## src/rtl/zports_regs.sv

```systemverilog
`default_nettype none
// ============================================================================
// Module   : zports_regs
// Purpose  : Control-register and interrupt block behind the ZX-bus port
//            decoder. Brings asynchronous Z80 port writes into the fclk
//            domain, holds the W5300 ROM-window mapping, produces timed reset
//            pulses for the W5300 and SL811 and merges their interrupts into
//            a single ZX-bus interrupt request.
// Revision : 1.0 - initial release
// ----------------------------------------------------------------------------
// Ports
//   fclk           in   system clock
//   rst_n          in   asynchronous active-low reset
//   ports_wrena    in   decoded register-space write enable (async)
//   ports_wrstb_n  in   Z80 write strobe, active low (async)
//   ports_addr     in   register address (async)
//   ports_wrdata   in   write data (async)
//   ports_rddata   out  read data for ports_addr (combinational)
//   rommap_win     out  16K window select (A15:14)
//   rommap_ena     out  mapping window enable
//   w5300_rst_n    out  W5300 reset, active low
//   sl811_rst_n    out  SL811 reset, active low
//   w5300_int_n    in   W5300 interrupt, active low (async)
//   sl811_int_n    in   SL811 interrupt, active low (async)
//   zint_n         out  ZX-bus interrupt request, active low, registered
// Register map
//   0 SL811 data port (writes ignored, reads 0xFF)
//   1 ROMMAP  bit7 ena, bits1:0 win
//   2 CTRL    wr bit0/bit1 start reset pulse; bits5:4 irq enables (s,w)
//             rd bit0/bit1 pulse busy; bits5:4 enables
//   3 STATUS  rd bit0/1 pending, bit4/5 raw irq level; wr 1 clears pending
// ============================================================================
module zports_regs #(
    parameter int RST_LEN = 256     // reset pulse length in fclk cycles, 1..1023
) (
    input  logic       fclk,
    input  logic       rst_n,
    input  logic       ports_wrena,
    input  logic       ports_wrstb_n,
    input  logic [1:0] ports_addr,
    input  logic [7:0] ports_wrdata,
    output logic [7:0] ports_rddata,
    output logic [1:0] rommap_win,
    output logic       rommap_ena,
    output logic       w5300_rst_n,
    output logic       sl811_rst_n,
    input  logic       w5300_int_n,
    input  logic       sl811_int_n,
    output logic       zint_n
);

    localparam logic [9:0] c_RST_LEN     = 10'(RST_LEN);
    localparam logic [0:0] c_IDLE        = 1'b0;
    localparam logic [0:0] c_PULSE       = 1'b1;
    localparam logic [1:0] c_ADDR_SLDATA = 2'd0;
    localparam logic [1:0] c_ADDR_ROMMAP = 2'd1;
    localparam logic [1:0] c_ADDR_CTRL   = 2'd2;
    localparam logic [1:0] c_ADDR_STATUS = 2'd3;

    logic [3:0] r_stb_sh;
    logic       w_wr;
    logic       w_wr_rommap;
    logic       w_wr_ctrl;
    logic       w_wr_status;
    logic [1:0] w_start;
    logic [1:0] w_clr;
    logic [1:0] w_int_n;
    logic [1:0] w_busy;
    logic [1:0] w_pend;
    logic [1:0] w_raw;
    logic [1:0] r_ien;
    logic       r_rommap_ena;
    logic [1:0] r_rommap_win;
    logic       r_zint_n;
    logic       w_unused;

    // ------------------------------------------------------------------
    // Write strobe: stages 0..2 synchronize, stage 3 holds the previous
    // synchronized value so the falling edge commits on the 4th edge.
    // Address/data/enable are sampled raw; the bus holds them stable
    // while the strobe is low.
    // ------------------------------------------------------------------
    always_ff @(posedge fclk or negedge rst_n) begin
        if (!rst_n) begin
            r_stb_sh <= 4'hF;
        end else begin
            r_stb_sh <= {r_stb_sh[2:0], ports_wrstb_n};
        end
    end

    assign w_wr        = r_stb_sh[3] & ~r_stb_sh[2] & ports_wrena;
    assign w_wr_rommap = w_wr && (ports_addr == c_ADDR_ROMMAP);
    assign w_wr_ctrl   = w_wr && (ports_addr == c_ADDR_CTRL);
    assign w_wr_status = w_wr && (ports_addr == c_ADDR_STATUS);

    // index 0 = W5300, index 1 = SL811
    assign w_start = {2{w_wr_ctrl}}   & ports_wrdata[1:0];
    assign w_clr   = {2{w_wr_status}} & ports_wrdata[1:0];
    assign w_int_n = {sl811_int_n, w5300_int_n};

    always_ff @(posedge fclk or negedge rst_n) begin
        if (!rst_n) begin
            r_rommap_ena <= 1'b0;
            r_rommap_win <= 2'b00;
            r_ien        <= 2'b00;
        end else begin
            if (w_wr_rommap) begin
                r_rommap_ena <= ports_wrdata[7];
                r_rommap_win <= ports_wrdata[1:0];
            end
            if (w_wr_ctrl) begin
                r_ien <= ports_wrdata[5:4];
            end
        end
    end

    // ------------------------------------------------------------------
    // Per-device reset pulse generator and interrupt pending logic
    // ------------------------------------------------------------------
    for (genvar gi = 0; gi < 2; gi++) begin : g_dev
        logic [0:0] r_state;
        logic [9:0] r_cnt;
        logic [1:0] r_isync;
        logic       r_iprev;
        logic       r_pend;
        logic       w_fall;

        // Comes out of reset already in PULSE so the device is held in
        // reset for RST_LEN cycles after rst_n releases. A start request
        // in PULSE reloads the counter, stretching the pulse.
        always_ff @(posedge fclk or negedge rst_n) begin
            if (!rst_n) begin
                r_state <= c_PULSE;
                r_cnt   <= c_RST_LEN;
            end else if (w_start[gi]) begin
                r_state <= c_PULSE;
                r_cnt   <= c_RST_LEN;
            end else if (r_state == c_PULSE) begin
                if (r_cnt == 10'd1) begin
                    r_state <= c_IDLE;
                end
                r_cnt <= r_cnt - 10'd1;
            end
        end

        always_ff @(posedge fclk or negedge rst_n) begin
            if (!rst_n) begin
                r_isync <= 2'b11;
                r_iprev <= 1'b1;
            end else begin
                r_isync <= {r_isync[0], w_int_n[gi]};
                r_iprev <= r_isync[1];
            end
        end

        assign w_fall = r_iprev & ~r_isync[1];

        // A device held in reset cannot raise a meaningful interrupt, so
        // its flag is kept clear. A new edge beats a simultaneous clear.
        always_ff @(posedge fclk or negedge rst_n) begin
            if (!rst_n) begin
                r_pend <= 1'b0;
            end else if (r_state == c_PULSE) begin
                r_pend <= 1'b0;
            end else if (w_fall) begin
                r_pend <= 1'b1;
            end else if (w_clr[gi]) begin
                r_pend <= 1'b0;
            end
        end

        assign w_busy[gi] = (r_state == c_PULSE);
        assign w_pend[gi] = r_pend;
        assign w_raw[gi]  = ~r_isync[1];
    end

    always_ff @(posedge fclk or negedge rst_n) begin
        if (!rst_n) begin
            r_zint_n <= 1'b1;
        end else begin
            r_zint_n <= ~|(w_pend & r_ien);
        end
    end

    always_comb begin
        ports_rddata = 8'h00;
        case (ports_addr)
            c_ADDR_SLDATA: ports_rddata = 8'hFF;
            c_ADDR_ROMMAP: ports_rddata = {r_rommap_ena, 5'b00000, r_rommap_win};
            c_ADDR_CTRL:   ports_rddata = {2'b00, r_ien, 2'b00, w_busy};
            c_ADDR_STATUS: ports_rddata = {2'b00, w_raw, 2'b00, w_pend};
            default:       ports_rddata = 8'h00;
        endcase
    end

    assign rommap_ena  = r_rommap_ena;
    assign rommap_win  = r_rommap_win;
    assign w5300_rst_n = ~w_busy[0];
    assign sl811_rst_n = ~w_busy[1];
    assign zint_n      = r_zint_n;

    // write-data bits with no register behind them
    assign w_unused = ^{ports_wrdata[6], ports_wrdata[3:2]};

endmodule

`default_nettype wire

```

## config.mk

```make
export PLATFORM = asap7
export DESIGN_NAME = zports_regs
export DESIGN_NICKNAME = d
export VERILOG_FILES = /design/src/rtl/zports_regs.sv
export SDC_FILE = /design/constraint.sdc
export NUM_CORES = 1
export LEC_CHECK = 0
export ABC_AREA = 0
export ABC_CLOCK_PERIOD_IN_PS = 241
export BUFFER_PORTS_ARGS = -buffer_cell BUFx2_ASAP7_75t_R
export CAP_MARGIN = 20
export CORE_UTILIZATION = 45
export CORNER = TC
export CTS_CLUSTER_DIAMETER = 30
export DETAILED_ROUTE_END_ITERATION = 16
export GPL_ROUTABILITY_DRIVEN = 0
export HOLD_SLACK_MARGIN = 5.0
export PLACE_DENSITY = 0.78
export SETUP_SLACK_MARGIN = 50.0
export SYNTH_ARGS = -nofsm -noshare
export SYNTH_HDL_FRONTEND = slang
export SYNTH_SLANG_ARGS = --single-unit
```

## constraint.sdc

```tcl
# times in ps, capacitances in fF
create_clock -name fclk -period 241 [get_ports fclk]
set_input_delay 12.05 -clock fclk [delete_from_list [all_inputs] [get_ports fclk]]
set_output_delay 12.05 -clock fclk [all_outputs]
set_load 5 [all_outputs]
```

Word level (Yosys, flattened, before mapping)
Index checks and enable logic that the tools add are counted.
{"block": "totals", "register_bits": 40, "out_inout_bits": 14}
{"block": "classes", "add_sub_neg": 2, "n_eq_ne": 5, "mux": 17, "bitwise": 12, "reduce_logical": 10}
{"cell": "10-bit 2-to-1 mux", "count": 4}
{"cell": "8-bit case mux with 4 select lines", "count": 1}
{"cell": "10-bit by 1-bit equality test with 1-bit output (second input constant)", "count": 2}
{"cell": "10-bit by 1-bit subtractor with 10-bit output (second input constant)", "count": 2}
{"cell": "1-bit 2-to-1 mux", "count": 12}
{"cell": "2-bit bitwise AND", "count": 3}
{"cell": "3-bit nonzero test", "count": 2}
{"cell": "1-bit inverter", "count": 5}
{"cell": "1-bit bitwise AND", "count": 4}
{"cell": "2-bit equality test (second input constant)", "count": 2}
{"cell": "2-bit nonzero test", "count": 2}
{"cell": "1-bit logical AND", "count": 3}
{"cell": "2-bit by 1-bit equality test with 1-bit output (second input constant)", "count": 1}
{"cell": "2-bit logical NOT", "count": 1}
{"cell": "2-bit OR reduction", "count": 1}
{"cell": "1-bit logical NOT", "count": 1}

Longest topological paths before layout
Gate-level depths: netlist of run 1.
{"block": "logic_depth", "ltp_word": 8, "depth_mapped": 7, "mapped_depth_nobuf": 4}

Worst setup path before layout of run 1
OpenSTA, ideal clock, no wires.
{"block": "synth_path", "path_kind": "reg-to-reg", "from": "register g_dev[0].r_state", "to": "register g_dev[0].r_cnt[7]", "setup_time_ps": 7.6, "arrival_time_ps": 242.3, "path_slack_ps": -8.9, "path_stages_with_launch": 5, "synth_period_minus_slack_ps": 249.9, "cell_sequence": "DFFASRHQNx1 > INVx1 > AND5x1 > XNOR2x2 > AND2x4"}
{"block": "synth_between", "elab_chain_len": 1}
{"element": "start, declared", "line_no": "121", "text": "logic [0:0] r_state;"}
{"element": "start signal, assigned", "line_no": "133", "text": "r_state <= c_PULSE;"}
{"element": "start signal, assigned", "line_no": "136", "text": "r_state <= c_PULSE;"}
{"element": "start signal, assigned", "line_no": "140", "text": "r_state <= c_IDLE;"}
{"element": "2-bit nonzero test (no source line)"}
{"element": "end signal, assigned", "line_no": "134", "text": "r_cnt <= c_RST_LEN;"}
{"element": "end signal, assigned", "line_no": "137", "text": "r_cnt <= c_RST_LEN;"}
{"element": "end signal, assigned", "line_no": "142", "text": "r_cnt <= r_cnt - 10'd1;"}
{"element": "end, declared", "line_no": "122", "text": "logic [9:0] r_cnt;"}
No other way between the ends.
A chain may end at the register's enable or synchronous reset.

Final worst setup path of run 1
{"block": "layout_path", "from": "register g_dev[1].r_pend", "to": "output ports_rddata[1]"}
{"block": "layout_between", "elab_chain_len": 1}
{"element": "start, declared", "line_no": "125", "text": "logic r_pend;"}
{"element": "start signal, assigned", "line_no": "162", "text": "r_pend <= 1'b0;"}
{"element": "start signal, assigned", "line_no": "164", "text": "r_pend <= 1'b0;"}
{"element": "start signal, assigned", "line_no": "166", "text": "r_pend <= 1'b1;"}
{"element": "8-bit case mux with 4 select lines", "line_no": "187", "text": "case (ports_addr)"}
{"element": "end, declared", "line_no": "42", "text": "output logic [7:0] ports_rddata,"}
No other way between the ends.

==> flow_summary.yaml, run 1 <==
die:
  die_y_um: 9.96
  rows: 29
  start_util: 0.461
  dieArea_um2: 99.1
  die-width_um: 9.96
  core_area_um2: 61.7
  ios: 30
hold_path:
  hp-class: "primary input to flop"
layout:
  num-nets-final: 330
  syn2layout_area_growth_pct: 44.5
  diodes: 0
  final_layout_size_suffix_gt1_frac: 0.540
  fin_area_um2: 41.2
placement:
  port-buffer-count: 26
  hpwl_um: 320
  place_area_um2: 33.6
worst_setup_path:
  crit_family: "flip-flops"
  start_kind: "flop"
  worst_ep_required_time_ps: 229
  critPathBufInv: 1
  cp_slowest_cell: "DFFASRHQNx1"
  max_stage_delay_ps: 71
  crit_chain: "AND2x2, AO21x1, AOI22x1, BUFx3"
  path_max_fanout: 3
  crit_path_end_kind: "output port"
  path_class: "flop to output port"
  critPathArrivalTime_ps: 218
drt:
  wirelength_um: 568
  dr.first_iter.drc_count: 14
  first_pass_iters: 3
  wl_per_cell_um: 1.52
  vias_per_cell: 5.61
  drc: 0
  wl_m4_um: 49
  vias: 2094
  ant_nets: 0
  wl_m2_um: 194
  m3_length_um: 305
synth:
  ys_ff_latch: 40
  post_synth_instance_area_um2: 28.5
  synth.avg_cell_area_um2: 0.164
  synth_commonest_cells: "DFFASRHQNx1, INVx1, AND2x2, OA21x2, AND4x1"
  yosys-top-cells-area: "DFFASRHQNx1, XNOR2x2, OA21x2"
  postSynthCellCount: 174
  ys_types: 28
  yosys_warnings: 1
  ys.flop_type: "DFFASRHQNx1"
  ys_async_sr_fraction: 1.00
  yosysMostFrequentCell: "DFFASRHQNx1"
  synth_top_area_frac: 0.532
  yosysSeqAreaShare: 0.532
  synth_top_area_cell: "DFFASRHQNx1"
timing:
  rsz0062_at_grt: "yes"
  fin_skew_ps: 5.21
  tightest_slew_ps: 114
  max_freq_mhz: 4340
  finalSetupViolCount: 0
  setup_tns_ps: 0
  slew_headroom: 0.644
  finalCritPeriodShare: 0.955
  min_period_ps: 230
  maxSlewViolCount: 0
  hold_violations: 0
power:
  power_density_nw_per_um2: 20500
  combPwrFrac: 0.500
  intPower_mw: 0.561
  clkPwrFrac: 0.131
  switching_share: 0.334
  p_switching_mw: 0.281
  p_leak_nw: 32.4
  ir_drop_mv: 4.98
  seqPwrFrac: 0.369
grt:
  grt.overflow.total: 0
  grt_max_degree: 26
  grt_pass1_vias: 2001
  grt_usage: 0.0720
  grt_pass1_wl_um: 901
clocking:
  cts_inserted_buffers: 5
  cts_max_level: 2
  clock_latency_ps: 55
  clock_path_buffers: 2
  cts-root-buf: "BUFx2"
  numClockSinks: 40
  cts_tree: "built"
  cts.reportedPaths.clkPinSlew_ps: 39
run_status:
  outcome: "finished clean"
job:
  drv_cap: 0
==> state kept, by name (all words and copies together), names as in the netlist <==
name	flops
zint_n	1
rommap_ena	1
g_dev.r_iprev	2
g_dev.r_pend	2
g_dev.r_isync	4
r_ien	2
rommap_win	2
r_stb_sh	4
g_dev.r_cnt	20
g_dev.r_state	2
==> final timing paths <==
kind	slack, ps	cells past startpoint	end	startpoint
worst min register to register	45	1	g_dev[1].r_isync[1]	g_dev[1].r_isync[0]
min in group asynchronous	11	5	g_dev[1].r_isync[1]	rst_n
worst max-delay path	11	4	ports_rddata[1]	g_dev[1].r_pend
max in group asynchronous	141	6	rommap_win[0]	rst_n
worst min-delay path	7	4	rommap_ena	ports_wrdata[7]
worst max register to register	21	4	g_dev[1].r_cnt[7]	g_dev[1].r_cnt[2]
==> worst min-delay path, stage by stage <==
cell,delay [ps]
BUFx2,15
BUFx2,17
BUFx2,17
OA21x2,22
==> layout make-up <==
cell class              instances  area (µm²)
fillers                       268        20.6
multi-input cells             104        12.1
tie cells                      40        1.75
flip-flops and latches         40        15.2
clock buffers                   6       0.569
clock inverters                 2       0.160
repair inverters                1      0.0729
well taps                      58        1.69
repair buffers                 98        8.56
inverters                      24        1.15
==> per-stage QoR <==
stage	std cells	util	total power [mW]	setup slack, ps	hold slack, ps
floorplan	213	-	0.577	6.86	-14.6
global placement	297	0.545	0.625	24.0	17.4
detailed placement	297	0.545	0.629	21.9	17.5
CTS	363	0.645	0.812	9.88	6.51
finish	373	0.667	0.842	10.8	6.84
global route	373	0.667	0.865	3.99	6.91
==> logic make-up after synthesis <==
family,synth area share
AND/OR/NAND/NOR,0.195
flip-flops,0.532
AO/OA/AOI/OAI,0.141
buffers and inverters,0.0681
XOR/XNOR,0.0619
other,0.00154
==> cells in the final DEF (no fill, tap or decap), drive strengths merged <==
cell       Yosys  layout
NOR2           2       2
AO21           8       8
AOI21          9       9
OR3            1       1
XOR2           2       2
DFFASRHQN     40      40
OA22           1       1
AND5           2       2
OR5            1       1
OAI21          3       3
AOI22          3       3
XNOR2          9       9
AND3           6       6
NAND2          7       9
AND2          19      19
AND4          14      14
BUF            7     104
OA21          13      13
OR2            2       2
INV           24      27
TIEHI          1      40
==> repair_timing <==
action	CTS	global route
gates resized for setup	27	8
setup buffers	26	10
hold buffers	29	0
pin swaps	28	5
cloned	3	0
endpoints found under the hold margin	72	0
endpoints found under the setup margin	33	36
==> power by group through the flow <==
stage / registers [mW] / clock network [mW] / logic [mW]
floorplan: 0.331 / 0 / 0.246
global placement: 0.327 / 0 / 0.298
detailed placement: 0.327 / 0 / 0.303
CTS: 0.309 / 0.110 / 0.393
global route: 0.314 / 0.116 / 0.435
finish: 0.311 / 0.111 / 0.421
==> routing by layer <==
metal,global-route usage,share of wire
M4,0.0244,0.086
M3,0.153,0.54
M2,0.148,0.34
M5,0.0242,0.032
M6,0,0
M7,0,0
(Power assumes the default switching activity.)
==> run 2, diff against run 1 <==
BUFFER_PORTS_ARGS = -buffer_cell BUFx4_ASAP7_75t_R   (was -buffer_cell BUFx2_ASAP7_75t_R)
REMOVE_ABC_BUFFERS = 1   (was unset)
==> flow_summary.yaml, run 2 (same netlist as run 1, synthesis figures left out) <==
power:
  total_power_mw: 0.837
  p_leak_nw: 33.8
  ir_drop_mv: 5.05
  power_density_nw_per_um2: 20100
timing:
  hold_violations: 0
  rsz0062_at_grt: "yes"
  tightest_slew_ps: 198
  max_freq_mhz: 4490
  slew_headroom: 0.381
  maxSlewViolCount: 0
  finalSetupViolCount: 0
  fin_skew_ps: 5.01
  finalCritPeriodShare: 0.924
  fin_hold_ws_ps: 10.6
  min_period_ps: 223
drt:
  ant_nets: 0
  vias: 2115
  drc: 0
  wl_per_cell_um: 1.42
  vias_per_cell: 5.69
  wirelength_um: 529
  first_pass_iters: 3
  dr.first_iter.drc_count: 18
grt:
  m4_usage: 0.0236
  top_usage_layer: "M2"
  m2_usage: 0.143
  grt.overflow.total: 0
  grt_pass1_vias: 1941
  grt_usage: 0.0661
  use_m3: 0.131
  grt_max_degree: 40
  grt_pass1_wl_um: 841
worst_setup_path:
  regToRegStartpoint: "g_dev[0].r_state"
  start_kind: "flop"
  r2r_slack_ps: 26
  path_max_fanout: 2
  worst_ep_required_time_ps: 229
  crit_path_end_kind: "output port"
  critPathArrivalTime_ps: 211
  path_class: "flop to output port"
  r2r-end: "g_dev[0].r_cnt[7]"
  reg2reg_depth: 6
run_status:
  outcome: "finished clean"
clocking:
  cts_tree: "built"
  cts-root-buf: "BUFx2"
  cts_inserted_buffers: 5
  clock_latency_ps: 53
  clock_path_buffers: 2
  cts.reportedPaths.clkPinSlew_ps: 34
  numClockSinks: 40
  cts_max_level: 2
die:
  ios: 30
  start_util: 0.461
  core_area_um2: 61.7
  dieArea_um2: 99.1
  die_y_um: 9.96
  rows: 29
  die-width_um: 9.96
layout:
  largest_reg_flops: 20
  final_layout_size_suffix_gt1_frac: 0.532
  syn2layout_area_growth_pct: 46.2
  mostFrequentLayoutCells: "BUFx3, DFFASRHQNx1, TIEHIx1"
  num-nets-final: 329
  diodes: 0
  layout_commonest_cell: "BUFx3"
  utilization: 0.675
  top_register: "g_dev.r_cnt"
  nFillCells: 250
  top_regs: "g_dev.r_cnt: 20 flops, g_dev.r_isync: 4 flops, r_stb_sh: 4 flops"
hold_path:
  holdPathEnd: "r_ien[1]"
  hp-class: "primary input to flop"
  hold_depth: 5
  holdCritStartpoint: "ports_wrdata[5]"
placement:
  hpwl_um: 314
  port-buffer-count: 26
job:
  drv_cap: 0
## run 2: changes by cell type in the layout (fill, tap and decap cells not counted), sizes merged
cell | before | now
BUF | 104 | 105
INV | 27 | 25
## run 2: what timing repair did
item,CTS,global route
setup buffers,24,14
gates resized for setup,29,12
cloned,2,1
endpoints found under the hold margin,68,1
setup endpoints to repair,33,36
pin swaps,36,13
hold buffers,23,1
## run 2: critical path, cell delays in order, from the launching register on
cell and delay (ps):
DFFASRHQNx1 67, BUFx3 26, AO21x1 24, AOI22x1 18
BUFx6f 23
## run 2: worst max path at each step
stage | to | slack (ps) | start | cells past startpoint
2_1_floorplan | g_dev[0].r_cnt[7] | -9 | g_dev[0].r_state | 4
3_3_place_gp | g_dev[1].r_cnt[7] | 23 | g_dev[1].r_cnt[3] | 4
3_5_place_dp | g_dev[1].r_cnt[7] | 22 | g_dev[1].r_cnt[3] | 4
4_1_cts | ports_rddata[0] | 19 | g_dev[0].r_pend | 4
5_1_grt | ports_rddata[0] | 11 | g_dev[0].r_state | 4
6_report | ports_rddata[0] | 18 | g_dev[0].r_state | 4
## run 2: metrics by stage
step / instance area, µm² / setup WS [ps] / std cells / TNS, ps
finish: 41.7 / 18.2 / 372 / 0
global route: 41.7 / 11.2 / 372 / 0
CTS: 39.7 / 19.5 / 356 / 0
global placement: 34.5 / 23.5 / 299 / 0
floorplan: 29.3 / -9.34 / 206 / -27.5
detailed placement: 34.5 / 21.6 / 299 / 0
## run 2: final cells by class
cell class | count | area, µm² | share of cell area
tie cells | 40 | 1.75 | 0.0420
repair buffers | 97 | 9.17 | 0.220
clock buffers | 8 | 0.685 | 0.0165
multi-input cells | 104 | 11.9 | 0.286
repair inverters | 1 | 0.102 | 0.00245
inverters | 24 | 1.17 | 0.0280
flip-flops and latches | 40 | 15.2 | 0.364
well taps | 58 | 1.69 | 0.0406
## run 2: report_power, final
group / switching [mW] / internal, mW
clock: 0.0606 / 0.0431
sequential: 0.0472 / 0.262
combinational: 0.163 / 0.262
## run 2: layer usage
metal  part of all wire  wire [µm]
M2                 0.36        191
M3                 0.52        274
M4                0.078         41
M5                0.042         22
M6                    0          0
M7                    0          0
